## src/rtl/add64_seq.sv

```systemverilog
// -----------------------------------------------------------------------------
// add64_seq
// Sequential 64-bit add/subtract built on a shared, external 32-bit adder.
// A request is accepted in IDLE, the low half is added in LO, the high half
// (with the low-half carry) in HI, and the result is presented in DONE until
// the downstream side accepts it.
//
// Ports
//   i_clk, i_rst_n           clock, asynchronous active-low reset
//   i_valid / o_ready        request handshake (o_ready = 1 only in IDLE)
//   i_a, i_b, i_sub          operands; i_sub = 1 selects A - B
//   o_valid / i_ready        result handshake (o_valid = 1 only in DONE)
//   o_sum, o_cout, o_ovf     result, carry out (no-borrow for subtract),
//                            signed overflow
//   o_add_a, o_add_b,
//   o_add_cin                operands driven to the external 32-bit adder
//   i_add_s, i_add_cout      combinational result of the external adder
// -----------------------------------------------------------------------------
module add64_seq (
   input  logic        i_clk,
   input  logic        i_rst_n,
   input  logic        i_valid,
   output logic        o_ready,
   input  logic [63:0] i_a,
   input  logic [63:0] i_b,
   input  logic        i_sub,
   output logic        o_valid,
   input  logic        i_ready,
   output logic [63:0] o_sum,
   output logic        o_cout,
   output logic        o_ovf,
   output logic [31:0] o_add_a,
   output logic [31:0] o_add_b,
   output logic        o_add_cin,
   input  logic [31:0] i_add_s,
   input  logic        i_add_cout
);

   typedef enum logic [1:0] {
      S_IDLE = 2'd0,
      S_LO   = 2'd1,
      S_HI   = 2'd2,
      S_DONE = 2'd3
   } state_t;

   state_t      r_state;
   state_t      w_next;

   logic [63:0] r_a;
   logic [63:0] r_beff;
   logic        r_sub;
   logic        r_carry_mid;
   logic [63:0] r_sum;
   logic        r_cout;
   logic        r_ovf;

   logic        w_accept;

   assign o_ready  = (r_state == S_IDLE);
   assign o_valid  = (r_state == S_DONE);
   assign w_accept = o_ready & i_valid;

   assign o_sum    = r_sum;
   assign o_cout   = r_cout;
   assign o_ovf    = r_ovf;

   // State register
   always_ff @(posedge i_clk or negedge i_rst_n) begin
      if (!i_rst_n) begin
         r_state <= S_IDLE;
      end else begin
         r_state <= w_next;
      end
   end

   // Next state and adder operand steering; adder inputs are zero outside LO/HI
   always_comb begin
      w_next    = r_state;
      o_add_a   = '0;
      o_add_b   = '0;
      o_add_cin = 1'b0;
      case (r_state)
         S_IDLE: begin
            if (i_valid) w_next = S_LO;
         end
         S_LO: begin
            o_add_a   = r_a[31:0];
            o_add_b   = r_beff[31:0];
            // Subtract is A + ~B + 1: the +1 enters as the low-half carry-in
            o_add_cin = r_sub;
            w_next    = S_HI;
         end
         S_HI: begin
            o_add_a   = r_a[63:32];
            o_add_b   = r_beff[63:32];
            o_add_cin = r_carry_mid;
            w_next    = S_DONE;
         end
         S_DONE: begin
            if (i_ready) w_next = S_IDLE;
         end
         default: begin
            w_next = S_IDLE;
         end
      endcase
   end

   // Operand capture and result accumulation
   always_ff @(posedge i_clk or negedge i_rst_n) begin
      if (!i_rst_n) begin
         r_a         <= '0;
         r_beff      <= '0;
         r_sub       <= 1'b0;
         r_carry_mid <= 1'b0;
         r_sum       <= '0;
         r_cout      <= 1'b0;
         r_ovf       <= 1'b0;
      end else begin
         case (r_state)
            S_IDLE: begin
               if (w_accept) begin
                  r_a    <= i_a;
                  r_beff <= i_b ^ {64{i_sub}};
                  r_sub  <= i_sub;
               end
            end
            S_LO: begin
               r_sum[31:0] <= i_add_s;
               r_carry_mid <= i_add_cout;
            end
            S_HI: begin
               r_sum[63:32] <= i_add_s;
               r_cout       <= i_add_cout;
               // Overflow: both addends share a sign that the result does not
               r_ovf        <= (r_a[63] == r_beff[63]) && (i_add_s[31] != r_a[63]);
            end
            default: begin
            end
         endcase
      end
   end

endmodule

```

## config.mk

```make
export PLATFORM = ihp-sg13g2
export DESIGN_NAME = add64_seq
export DESIGN_NICKNAME = d
export VERILOG_FILES = /design/src/rtl/add64_seq.sv
export SDC_FILE = /design/constraint.sdc
export NUM_CORES = 1
export LEC_CHECK = 0
export ABC_AREA = 1
export BUFFER_PORTS_ARGS = -buffer_cell sg13g2_buf_2
export CORE_MARGIN = 25
export CORE_UTILIZATION = 53
export CTS_CLUSTER_DIAMETER = 50
export DETAILED_ROUTE_END_ITERATION = 12
export GPL_ROUTABILITY_DRIVEN = 1
export PLACE_DENSITY = 0.93
export SYNTH_ARGS = -nofsm -noshare
export SYNTH_HDL_FRONTEND = slang
export SYNTH_SLANG_ARGS = --single-unit
```

## constraint.sdc

```tcl
create_clock -name i_clk -period 1.27 [get_ports i_clk]
set_clock_uncertainty 0.1 [all_clocks]
set_input_delay 0.0635 -clock i_clk [delete_from_list [all_inputs] [get_ports i_clk]]
set_output_delay 0.0635 -clock i_clk [all_outputs]
set_load 0.02 [all_outputs]
```

==> results of run 1 <==
[registers in the layout, indices dropped and copies added, names as in the netlist]
register     flops
r_state          2
o_cout           1
r_beff          64
r_a             64
r_carry_mid      1
o_ovf            1
r_sub            1
o_sum           64
[synthesized netlist by cell type, types with 8 or more instances]
master	count	area, µm²
a21oi_1	66	599
buf_16	8	363
buf_2	17	154
buf_4	12	174
buf_8	29	684
dfrbpq_1	198	9700
inv_1	133	724
nand2_1	201	1460
nor2_1	68	494
o21ai_1	196	1780
xnor2_1	64	929
[power by group through the flow]
stage                     Sequential (mW)  Clock, mW  Combinational (mW)
final                                13.5       5.78                10.0
after global routing                 13.6       6.06                10.7
after CTS                            13.3       5.70                9.33
after detailed placement             13.3          0                7.97
after global placement               13.2          0                7.67
after floorplan                      13.6          0                4.74
[routing by layer]
metal | share of wire, % | routed length, µm | vias up | global-route usage (%)
Metal1 | - | - | 4542 | -
Metal3 | 39 | 21100 | 717 | 17.7
Metal5 | 0.024 | 13 | - | 0
Metal4 | 12 | 6340 | 6 | 2.93
Metal2 | 50 | 27000 | 4756 | 34.6
[worst max-delay path by stage]
stage / startpoint / end / slack (ps) / cells after the start
floorplan: r_state[0]$_DFFE_PN0P_ / r_beff[54]$_DFFE_PN0P_ / 270 / 7
global placement: r_state[1]$_DFFE_PN0P_ / o_add_b[19] / 150 / 7
detailed placement: r_state[0]$_DFFE_PN0P_ / r_beff[53]$_DFFE_PN0P_ / 100 / 7
CTS: r_state[1]$_DFFE_PN0P_ / o_add_b[15] / -100 / 8
global route: r_state[1]$_DFFE_PN0P_ / o_add_a[15] / -200 / 8
finish: r_state[1]$_DFFE_PN0P_ / o_add_b[23] / -130 / 7
[logic make-up after synthesis]
| family | count (synthesis) |
|---|---|
| compound gates | 263 |
| xor+xnor | 64 |
| simple gates | 272 |
| buf+inv | 200 |
| flops | 198 |
[critical path: cells and delay by family, from the launching register on]
family                 cells  cell delay (ps)
buffers and inverters      5              460
flip-flops                 1              190
AO/OA/AOI/OAI              1              150
AND/OR/NAND/NOR            1               60
[per-stage QoR]
step | cell area (µm²) | cells | util (%)
after floorplan | 17100 | 997 | -
after detailed placement | 19900 | 1386 | 62.5
after global routing | 25000 | 1623 | 78.5
after global placement | 19900 | 1386 | 62.5
after CTS | 24800 | 1616 | 77.9
final | 25000 | 1623 | 78.5
[timing repair]
action | 4_1_cts | 5_1_grt
hold endpoints to repair | 200 | 0
hold buffers | 168 | 0
setup endpoints to repair | 65 | 158
pin swaps | 6 | 8
setup buffers | 7 | 8
gates resized for setup | 81 | 40
[final cells by class]
type                       count  area share [%]
clock buffer                  49            6.03
clock inverter                 6           0.131
inverter                     133            2.92
multi-input combinational    599            21.9
sequential                   198            38.9
timing repair buffer         638            30.2
==> impl_metrics.py, run 1 <==
metrics = {
    "clocking": {
        "clk_pin_slew_worst_paths_ps": 30,
        "cts_htree_levels": 5,
        "clock_path_buffers": 3,
        "clock-root-buffer": "buf_8",
        "cts.sinks": 198,
        "cts_tree": "done",
        "clock_latency_ps": 370,
        "cts_buffers": 49,
    },
    "detailed_routing": {
        "vias": 10000,
        "post_drt_via_cell_ratio": 6.17,
        "drc": 0,
        "drt_pass1_iterations": 5,
        "antenna_left": 0,
        "wirelength_mm": 54.4,
        "wire_per_inst_um": 33.5,
        "drt_iter0_drc": 1013,
    },
    "timing": {
        "fin_crit_sh_pct": 110,
        "rsz0062_at_grt": "true",
        "max_slew_margin_pct": 89.8,
        "drv_fanout": 1,
        "setup_violations": 68,
        "period_needed_ps": 1400,
        "report.final.hold_viol_count": 0,
        "fin_tns_setup_ps": -4280,
        "maxSlewViolCount": 0,
        "worstMarginPinSlew_ps": 256,
        "timing.hold.ws_ps": 27.5,
        "setup_slack_ps": -127,
        "max_freq_ghz": 0.716,
    },
    "worst_hold_path": {
        "hold_end": "r_beff[15]$_DFFE_PN0P_",
        "worstHoldStart": "i_sub",
        "hp-class": "in2reg",
        "hold_depth": 4,
    },
    "floorplan": {
        "die_x_um": 230,
        "die_h_um": 230,
        "rows": 47,
        "taps": 0,
        "die-area_mm2": 0.0527,
        "io_pins": 299,
        "core_mm2": 0.0318,
        "start_util_pct": 53.8,
    },
    "critical_path": {
        "critical_path.slowest_cell": "dfrbpq_2",
        "cpMostUsedCell": "buf_16",
        "worstPathRequired_ps": 1110,
        "critPathCaptureType": "output pin",
        "crit_path_start_kind": "register",
        "r2r_cells": 8,
        "rrSetupSlack_ps": -10,
        "crit_fanout": 8,
        "critPathArrivalTime_ps": 1230,
        "r2r_start": "r_state[0]$_DFFE_PN0P_",
        "r2r-end": "r_a[32]$_DFFE_PN0P_",
        "worst-setup-path-type": "reg2out",
        "slowest_delay_ps": 190,
        "path_cells": "inv_4 -> nand2_2 -> buf_8 -> buf_16 -> buf_16 -> o21ai_1 -> buf_2",
    },
    "power": {
        "netSwitchingPower_mw": 9.02,
        "vdd_drop_max_mv": 26.3,
        "p_leak_nw": 720,
        "combPwrFrac_pct": 34.3,
        "p_int_mw": 20.3,
        "clkPwrFrac_pct": 19.7,
        "p_sw_share_pct": 30.8,
        "p_per_area_mw_per_mm2": 1170,
        "seq_power_share_pct": 46.0,
        "total_power_mw": 29.3,
    },
    "logic_synthesis": {
        "synthFlopType": "dfrbpq_1",
        "yosys_warnings": 1,
        "ys_seq_area_share_pct": 56.7,
        "synthSimpleGateAreaFrac_pct": 11.6,
        "ys_seq_elements": 198,
        "yosysUniqueCellTypes": 16,
        "synth_area_mm2": 0.0171,
        "synth_fp_nets": 1163,
        "synth_comb_area_leader": "compound AO/OA/AOI/OAI gates",
        "synth_area_per_cell_um2": 17.2,
        "synth_cells": 997,
        "synth_xor_area_share_pct": 5.43,
        "synth-compound-area-share_pct": 14.0,
        "synthMuxAreaShare_pct": 0,
    },
    "placement": {
        "place_congestion": 0.593,
        "portBuffers": 298,
        "pre_cts_ws_ps": 102,
        "hpwl_mm": 32.4,
    },
    "cells_and_area": {
        "final_common_cell": "buf_2",
        "multiInputGateArea_mm2": 0.00546,
        "regArea_mm2": 0.00970,
        "drive_above_1_share_pct": 29.3,
        "num_antenna_cells": 0,
        "fin_nets": 1785,
        "final_cell_mix": "buf_2 (341), o21ai_1 (196), dfrbpq_1 (196)",
        "n_fill_cell": 1056,
        "area_growth_pct": 45.9,
    },
    "global_route": {
        "grt_use_total_pct": 13.3,
        "gr-total-overflow": 0,
        "grt_max_degree": 17,
        "antenna_found_initial": 0,
        "grt_pass1_vias": 9622,
        "grt_pass1_wl_mm": 77.6,
    },
    "job": {
        "cap_violations": 0,
    },
    "status": {
        "run_status": "finished, violations left",
        "violations": "fanout limit, setup timing",
    },
}
(Power assumes the default switching activity.)
==> run 2, diff against run 1 <==
Settings changed: CORE_UTILIZATION 53 to 33, PLACE_DENSITY 0.93 to 0.66.
==> run 2 against run 1 <==
Combinational power decreased by 4%; worst hold slack improved by 2.8 ps; first-iteration DRC count fell by 55%; cell area up 0.56%; the run still ends with fanout limit, setup timing unresolved; count of clock-buffer cells in the layout stayed put.
==> impl_metrics.py, run 2 (synthesis results as in run 1) <==
metrics = {
    "detailed_routing": {
        "drc": 0,
        "wire_per_inst_um": 29.0,
        "vias": 8773,
        "post_drt_via_cell_ratio": 5.38,
        "antenna_left": 0,
        "wl_metal4_um": 810,
        "drt_pass1_iterations": 5,
        "metal2_length_mm": 24.6,
        "routed-wl-metal3_mm": 21.9,
        "drt_iter0_drc": 453,
        "wirelength_mm": 47.3,
    },
    "cells_and_area": {
        "drive_above_1_share_pct": 29.9,
        "final_common_cell": "buf_2",
        "fin_nets": 1792,
        "num_antenna_cells": 0,
        "n_fill_cell": 2763,
        "area_growth_pct": 46.7,
        "final_cell_mix": "buf_2 (339), o21ai_1 (196), dfrbpq_1 (196)",
        "final_core_util_pct": 49.6,
    },
    "power": {
        "vdd_drop_max_mv": 26.8,
        "p_per_area_mw_per_mm2": 1140,
        "p_leak_nw": 1840,
    },
    "placement": {
        "place_congestion": 0.614,
        "portBuffers": 298,
        "hpwl_mm": 35.0,
        "pre_cts_ws_ps": 11.1,
    },
    "timing": {
        "drv_fanout": 1,
        "worstMarginPinSlew_ps": 234,
        "maxSlewViolCount": 0,
        "rsz0062_at_grt": "true",
        "setup_slack_ps": -129,
        "max_freq_ghz": 0.715,
        "fin_crit_sh_pct": 110,
        "report.final.hold_viol_count": 0,
        "max_slew_margin_pct": 90.7,
        "setup_violations": 65,
        "period_needed_ps": 1400,
    },
    "floorplan": {
        "io_pins": 299,
        "die_h_um": 278,
        "core_mm2": 0.0506,
        "rows": 59,
        "die-area_mm2": 0.0771,
        "taps": 0,
        "die_x_um": 278,
        "start_util_pct": 33.8,
    },
    "clocking": {
        "cts_buffers": 49,
        "clock-root-buffer": "buf_8",
        "clock_path_buffers": 3,
        "clock_latency_ps": 380,
        "cts_tree": "done",
        "cts.sinks": 198,
        "clk_pin_slew_worst_paths_ps": 30,
        "cts_htree_levels": 5,
    },
    "critical_path": {
        "worstPathRequired_ps": 1110,
        "critPathArrivalTime_ps": 1240,
        "critPathCaptureType": "output pin",
        "worst-setup-path-type": "reg2out",
        "r2r_cells": 11,
        "crit_path_start_kind": "register",
        "crit_fanout": 8,
    },
    "global_route": {
        "gr-total-overflow": 0,
        "grt_pass1_vias": 9265,
        "grt_use_total_pct": 7.88,
        "grt_max_degree": 17,
        "antenna_found_initial": 0,
        "grt_pass1_wl_mm": 68.9,
    },
    "status": {
        "violations": "fanout limit, setup timing",
        "run_status": "finished, violations left",
    },
    "worst_hold_path": {
        "hold_depth": 4,
        "hp-class": "in2reg",
    },
    "job": {
        "cap_violations": 0,
    },
}
## run 2: final cells by class
type,count,area [µm²],share of cell area (%)
Sequential cell,198,9700,38.7
Timing Repair Buffer,645,7650,30.5
Multi-Input combinational cell,599,5480,21.8
Clock buffer,49,1500,5.99
Inverter,133,729,2.91
Clock inverter,6,32.7,0.130
## run 2: timing repair
action                     4_1_cts  5_1_grt
setup buffers                   11        8
resized for setup               74       55
gates cloned                     0        0
setup endpoints to repair       67      102
hold endpoints to repair       202        0
hold buffers                   169        0
pin swaps                        3        6
## run 2: worst paths after layout
kind,from,end,slack (ps)
max,r_state[1]$_DFFE_PN0P_,o_add_a[21],-130
min,i_sub,r_beff[20]$_DFFE_PN0P_,30
max reg2reg,r_state[1]$_DFFE_PN0P_,r_state[0]$_DFFE_PN0P_,70
min reg2reg,r_beff[21]$_DFFE_PN0P_,r_beff[21]$_DFFE_PN0P_,190
max in group asynchronous,i_rst_n,o_sum[35]$_DFFE_PN0P_,220
min in group asynchronous,i_rst_n,o_cout$_DFFE_PN0P_,380
## run 2: routing by layer
layer | part of all wire [%] | up-vias | GRT usage (%)
Metal3 | 46 | 156 | 13.2
Metal4 | 1.7 | 0 | 0
Metal1 | - | 4554 | -
Metal5 | 0 | - | 0
Metal2 | 52 | 4063 | 18.8
## run 2: worst max-delay path, cell delays in order (launching register included)
cell,delay (ps)
dfrbpq_2,190
inv_4,30
nor2_2,90
buf_8,130
buf_2,130
nand2_1,80
o21ai_1,60
buf_2,140
## run 2: stage by stage
step / cells / setup TNS (ps) / instance area [µm²] / power (mW) / hold slack, ps
floorplan: 997 / 0 / 17100 / 18.3 / 60.5
global placement: 1388 / 0 / 20000 / 21.2 / 140
detailed placement: 1390 / 0 / 20000 / 21.4 / 142
CTS: 1625 / -7010 / 24900 / 28.3 / 13.3
global route: 1630 / -13040 / 25100 / 30.1 / 4.39
finish: 1630 / -3460 / 25100 / 28.7 / 30.3
## run 2: report_power, final
group / internal (mW) / total (mW) / switching [mW]
clock: 3.76 / 5.75 / 1.99
sequential: 12.3 / 13.3 / 1.01
combinational: 4.16 / 9.57 / 5.40
total: 20.3 / 28.7 / 8.40
==> run 3, diff against run 2 <==
Settings changed: ABC_AREA 1 to not set, PLACE_DENSITY 0.66 to 0.67.
==> run 3 against run 2 <==
The flow still finishes with violations (fanout limit, setup timing); clock power fell by 2%; fmax fell by 1.8%; total power increased by 7.5%; utilization rose by 2.2 points; synthesized area fell by 4.9%; register-to-register slack better by 30 ps; critical path depth unchanged; flip-flop and latch count did not move; largest power group unchanged.
==> impl_metrics.py, run 3 <==
metrics = {
    "status": {
        "run_status": "finished, violations left",
        "violations": "fanout limit, setup timing",
    },
    "cells_and_area": {
        "fin_cells": 1262,
        "final_cell_mix": "buf_2 (287), mux2_1 (196), dfrbpq_1 (196)",
        "final_core_util_pct": 51.8,
        "final_area_mm2": 0.0251,
        "num_antenna_cells": 0,
        "fin_nets": 1424,
        "final_common_cell": "buf_2",
        "drive_above_1_share_pct": 36.0,
        "area_growth_pct": 54.4,
    },
    "clocking": {
        "clock-root-buffer": "buf_8",
        "cts_htree_levels": 5,
        "cts_buffers": 49,
        "cts.sinks": 198,
        "clock_path_buffers": 3,
        "clock_latency_ps": 380,
        "cts_tree": "done",
        "clk_pin_slew_worst_paths_ps": 30,
    },
    "logic_synthesis": {
        "netlist_top_cells_area": "dfrbpq_1 (60%), mux2_1 (22%), xor2_1 (5.7%)",
        "yosys_warnings": 1,
        "synth_most_common_cell": "dfrbpq_1",
        "synth_fp_nets": 810,
        "ys_seq_elements": 198,
        "synth_top_area_share_pct": 59.6,
        "ys_seq_area_share_pct": 59.6,
        "synth_top_cell_by_area": "dfrbpq_1",
        "synth_cells": 644,
        "synthFlopType": "dfrbpq_1",
        "synth_area_per_cell_um2": 25.3,
        "synth_area_mm2": 0.0163,
        "yosysUniqueCellTypes": 20,
        "synth_top_cells_by_count": "dfrbpq_1 (198), mux2_1 (196), a22oi_1 (65), inv_1 (65), xor2_1 (64)",
    },
    "floorplan": {
        "rows": 58,
        "die-area_mm2": 0.0740,
        "start_util_pct": 33.5,
        "die_h_um": 272,
        "die_x_um": 272,
        "io_pins": 299,
        "core_mm2": 0.0485,
        "taps": 0,
    },
    "placement": {
        "hpwl_mm": 31.5,
        "portBuffers": 298,
        "post_dp_cell_area_mm2": 0.0192,
        "dpl.cell_count": 1019,
        "place_congestion": 0.576,
    },
    "power": {
        "total_power_mw": 30.8,
        "p_leak_nw": 1760,
        "clkPwrFrac_pct": 18.4,
        "p_sw_share_pct": 25.0,
        "seq_power_share_pct": 45.1,
        "netSwitchingPower_mw": 7.72,
        "combPwrFrac_pct": 36.6,
        "p_int_mw": 23.1,
        "p_per_area_mw_per_mm2": 1230,
        "vdd_drop_max_mv": 11.8,
    },
    "critical_path": {
        "crit_path_start_kind": "register",
        "crit_fanout": 8,
        "worstPathRequired_ps": 1110,
        "critPathCaptureType": "output pin",
        "critPathArrivalTime_ps": 1260,
        "r2r_cells": 6,
        "worst-setup-path-type": "reg2out",
    },
    "global_route": {
        "grt_pass1_wl_mm": 63.1,
        "antenna_found_initial": 0,
        "grt_max_degree": 17,
        "gr-total-overflow": 0,
        "grt_use_total_pct": 7.67,
        "grt_pass1_vias": 7800,
    },
    "timing": {
        "setup_slack_ps": -154,
        "fin_crit_sh_pct": 112,
        "max_freq_ghz": 0.702,
        "drv_fanout": 1,
        "report.final.hold_viol_count": 0,
        "rsz0062_at_grt": "true",
        "maxSlewViolCount": 0,
        "worstMarginPinSlew_ps": 254,
        "period_needed_ps": 1420,
        "setup_violations": 65,
        "max_slew_margin_pct": 89.9,
    },
    "detailed_routing": {
        "wire_per_inst_um": 35.3,
        "wirelength_mm": 44.5,
        "drc": 0,
        "drt_iter0_drc": 413,
        "antenna_left": 0,
        "post_drt_via_cell_ratio": 5.74,
        "drt_pass1_iterations": 4,
        "vias": 7242,
    },
    "job": {
        "cap_violations": 0,
    },
    "worst_hold_path": {
        "hp-class": "in2async",
    },
}
-- run 3: cell types whose count changed after synthesis, sizes merged, moves of 2 or more --
cell	change
inv	-68
nor2b	+2
xnor2	-64
nand2	-200
a21oi	-64
buf	-24
o21ai	-195
nor2	-66
mux2	+196
a22oi	+65
xor2	+64
-- run 3: power groups by stage --
stage                     logic (mW)  registers, mW  clock network, mW
after floorplan                 4.80           14.2                  0
after global placement          8.28           13.9                  0
after detailed placement        8.37           13.9                  0
after CTS                       10.7           13.9               5.74
after global routing            11.9           14.2               6.02
final                           11.3           13.9               5.66
-- run 3: cell families after synthesis --
| group | count (synthesis) | share of synthesized area (%) |
|---|---|---|
| muxes | 196 | 21.9 |
| AOI/OAI and AO/OA | 68 | 4.50 |
| buffers and inverters | 108 | 7.72 |
| DFF | 198 | 59.6 |
| and+or+nand+nor | 10 | 0.547 |
| xor gates and xnor gates | 64 | 5.71 |
-- run 3: layout make-up --
| cell class | instances | area [µm²] |
|---|---|---|
| Clock buffer | 49 | 1500 |
| Clock inverter | 6 | 32.7 |
| Fill cell | 2438 | 23400 |
| Inverter | 65 | 376 |
| Multi-Input combinational cell | 338 | 5320 |
| Sequential cell | 198 | 9700 |
| Timing Repair Buffer | 606 | 8190 |
-- run 3: through the flow --
step	hold WS [ps]	TNS (ps)	setup WS, ps
after floorplan	38.4	0	248
after global placement	136	0	110
after CTS	9.37	-5830	-126
after detailed placement	126	0	63.8
final	8.86	-5080	-154
after global routing	6.16	-15140	-285
-- run 3: worst paths after layout --
path | start | to | slack (ps)
setup / recovery | r_state[1]$_DFFE_PN0P_ | o_add_a[2] | -150
hold reg to reg | r_a[5]$_DFFE_PN0P_ | r_a[5]$_DFFE_PN0P_ | 210
min in group i_clk | i_ready | r_state[1]$_DFFE_PN0P_ | 100
hold / removal | i_rst_n | r_beff[15]$_DFFE_PN0P_ | 9
max in group asynchronous | i_rst_n | r_beff[41]$_DFFE_PN0P_ | 550
setup reg to reg | r_state[1]$_DFFE_PN0P_ | o_sum[35]$_DFFE_PN0P_ | 100
-- run 3: per-layer routing --
metal,global-route usage (%),vias to the layer above,wire (µm)
Metal5,0,-,0
Metal3,11.5,133,18500
Metal1,-,3626,-
Metal2,19.7,3483,24800
Metal4,0.352,0,1200
-- run 3: what timing repair did --
action	in CTS	in global routing
hold buffers	164	0
endpoints found under the setup margin	65	181
endpoints found under the hold margin	198	0
pin swaps	28	19
resized for setup	112	58
setup buffers	15	9
-- run 3: worst max-delay path, cell delays in order (launching register included) --
cell	delay, ps
dfrbpq_2	200
nor2b_2	130
buf_8	110
buf_2	90
buf_8	80
a22oi_1	80
inv_1	90
buf_8	100
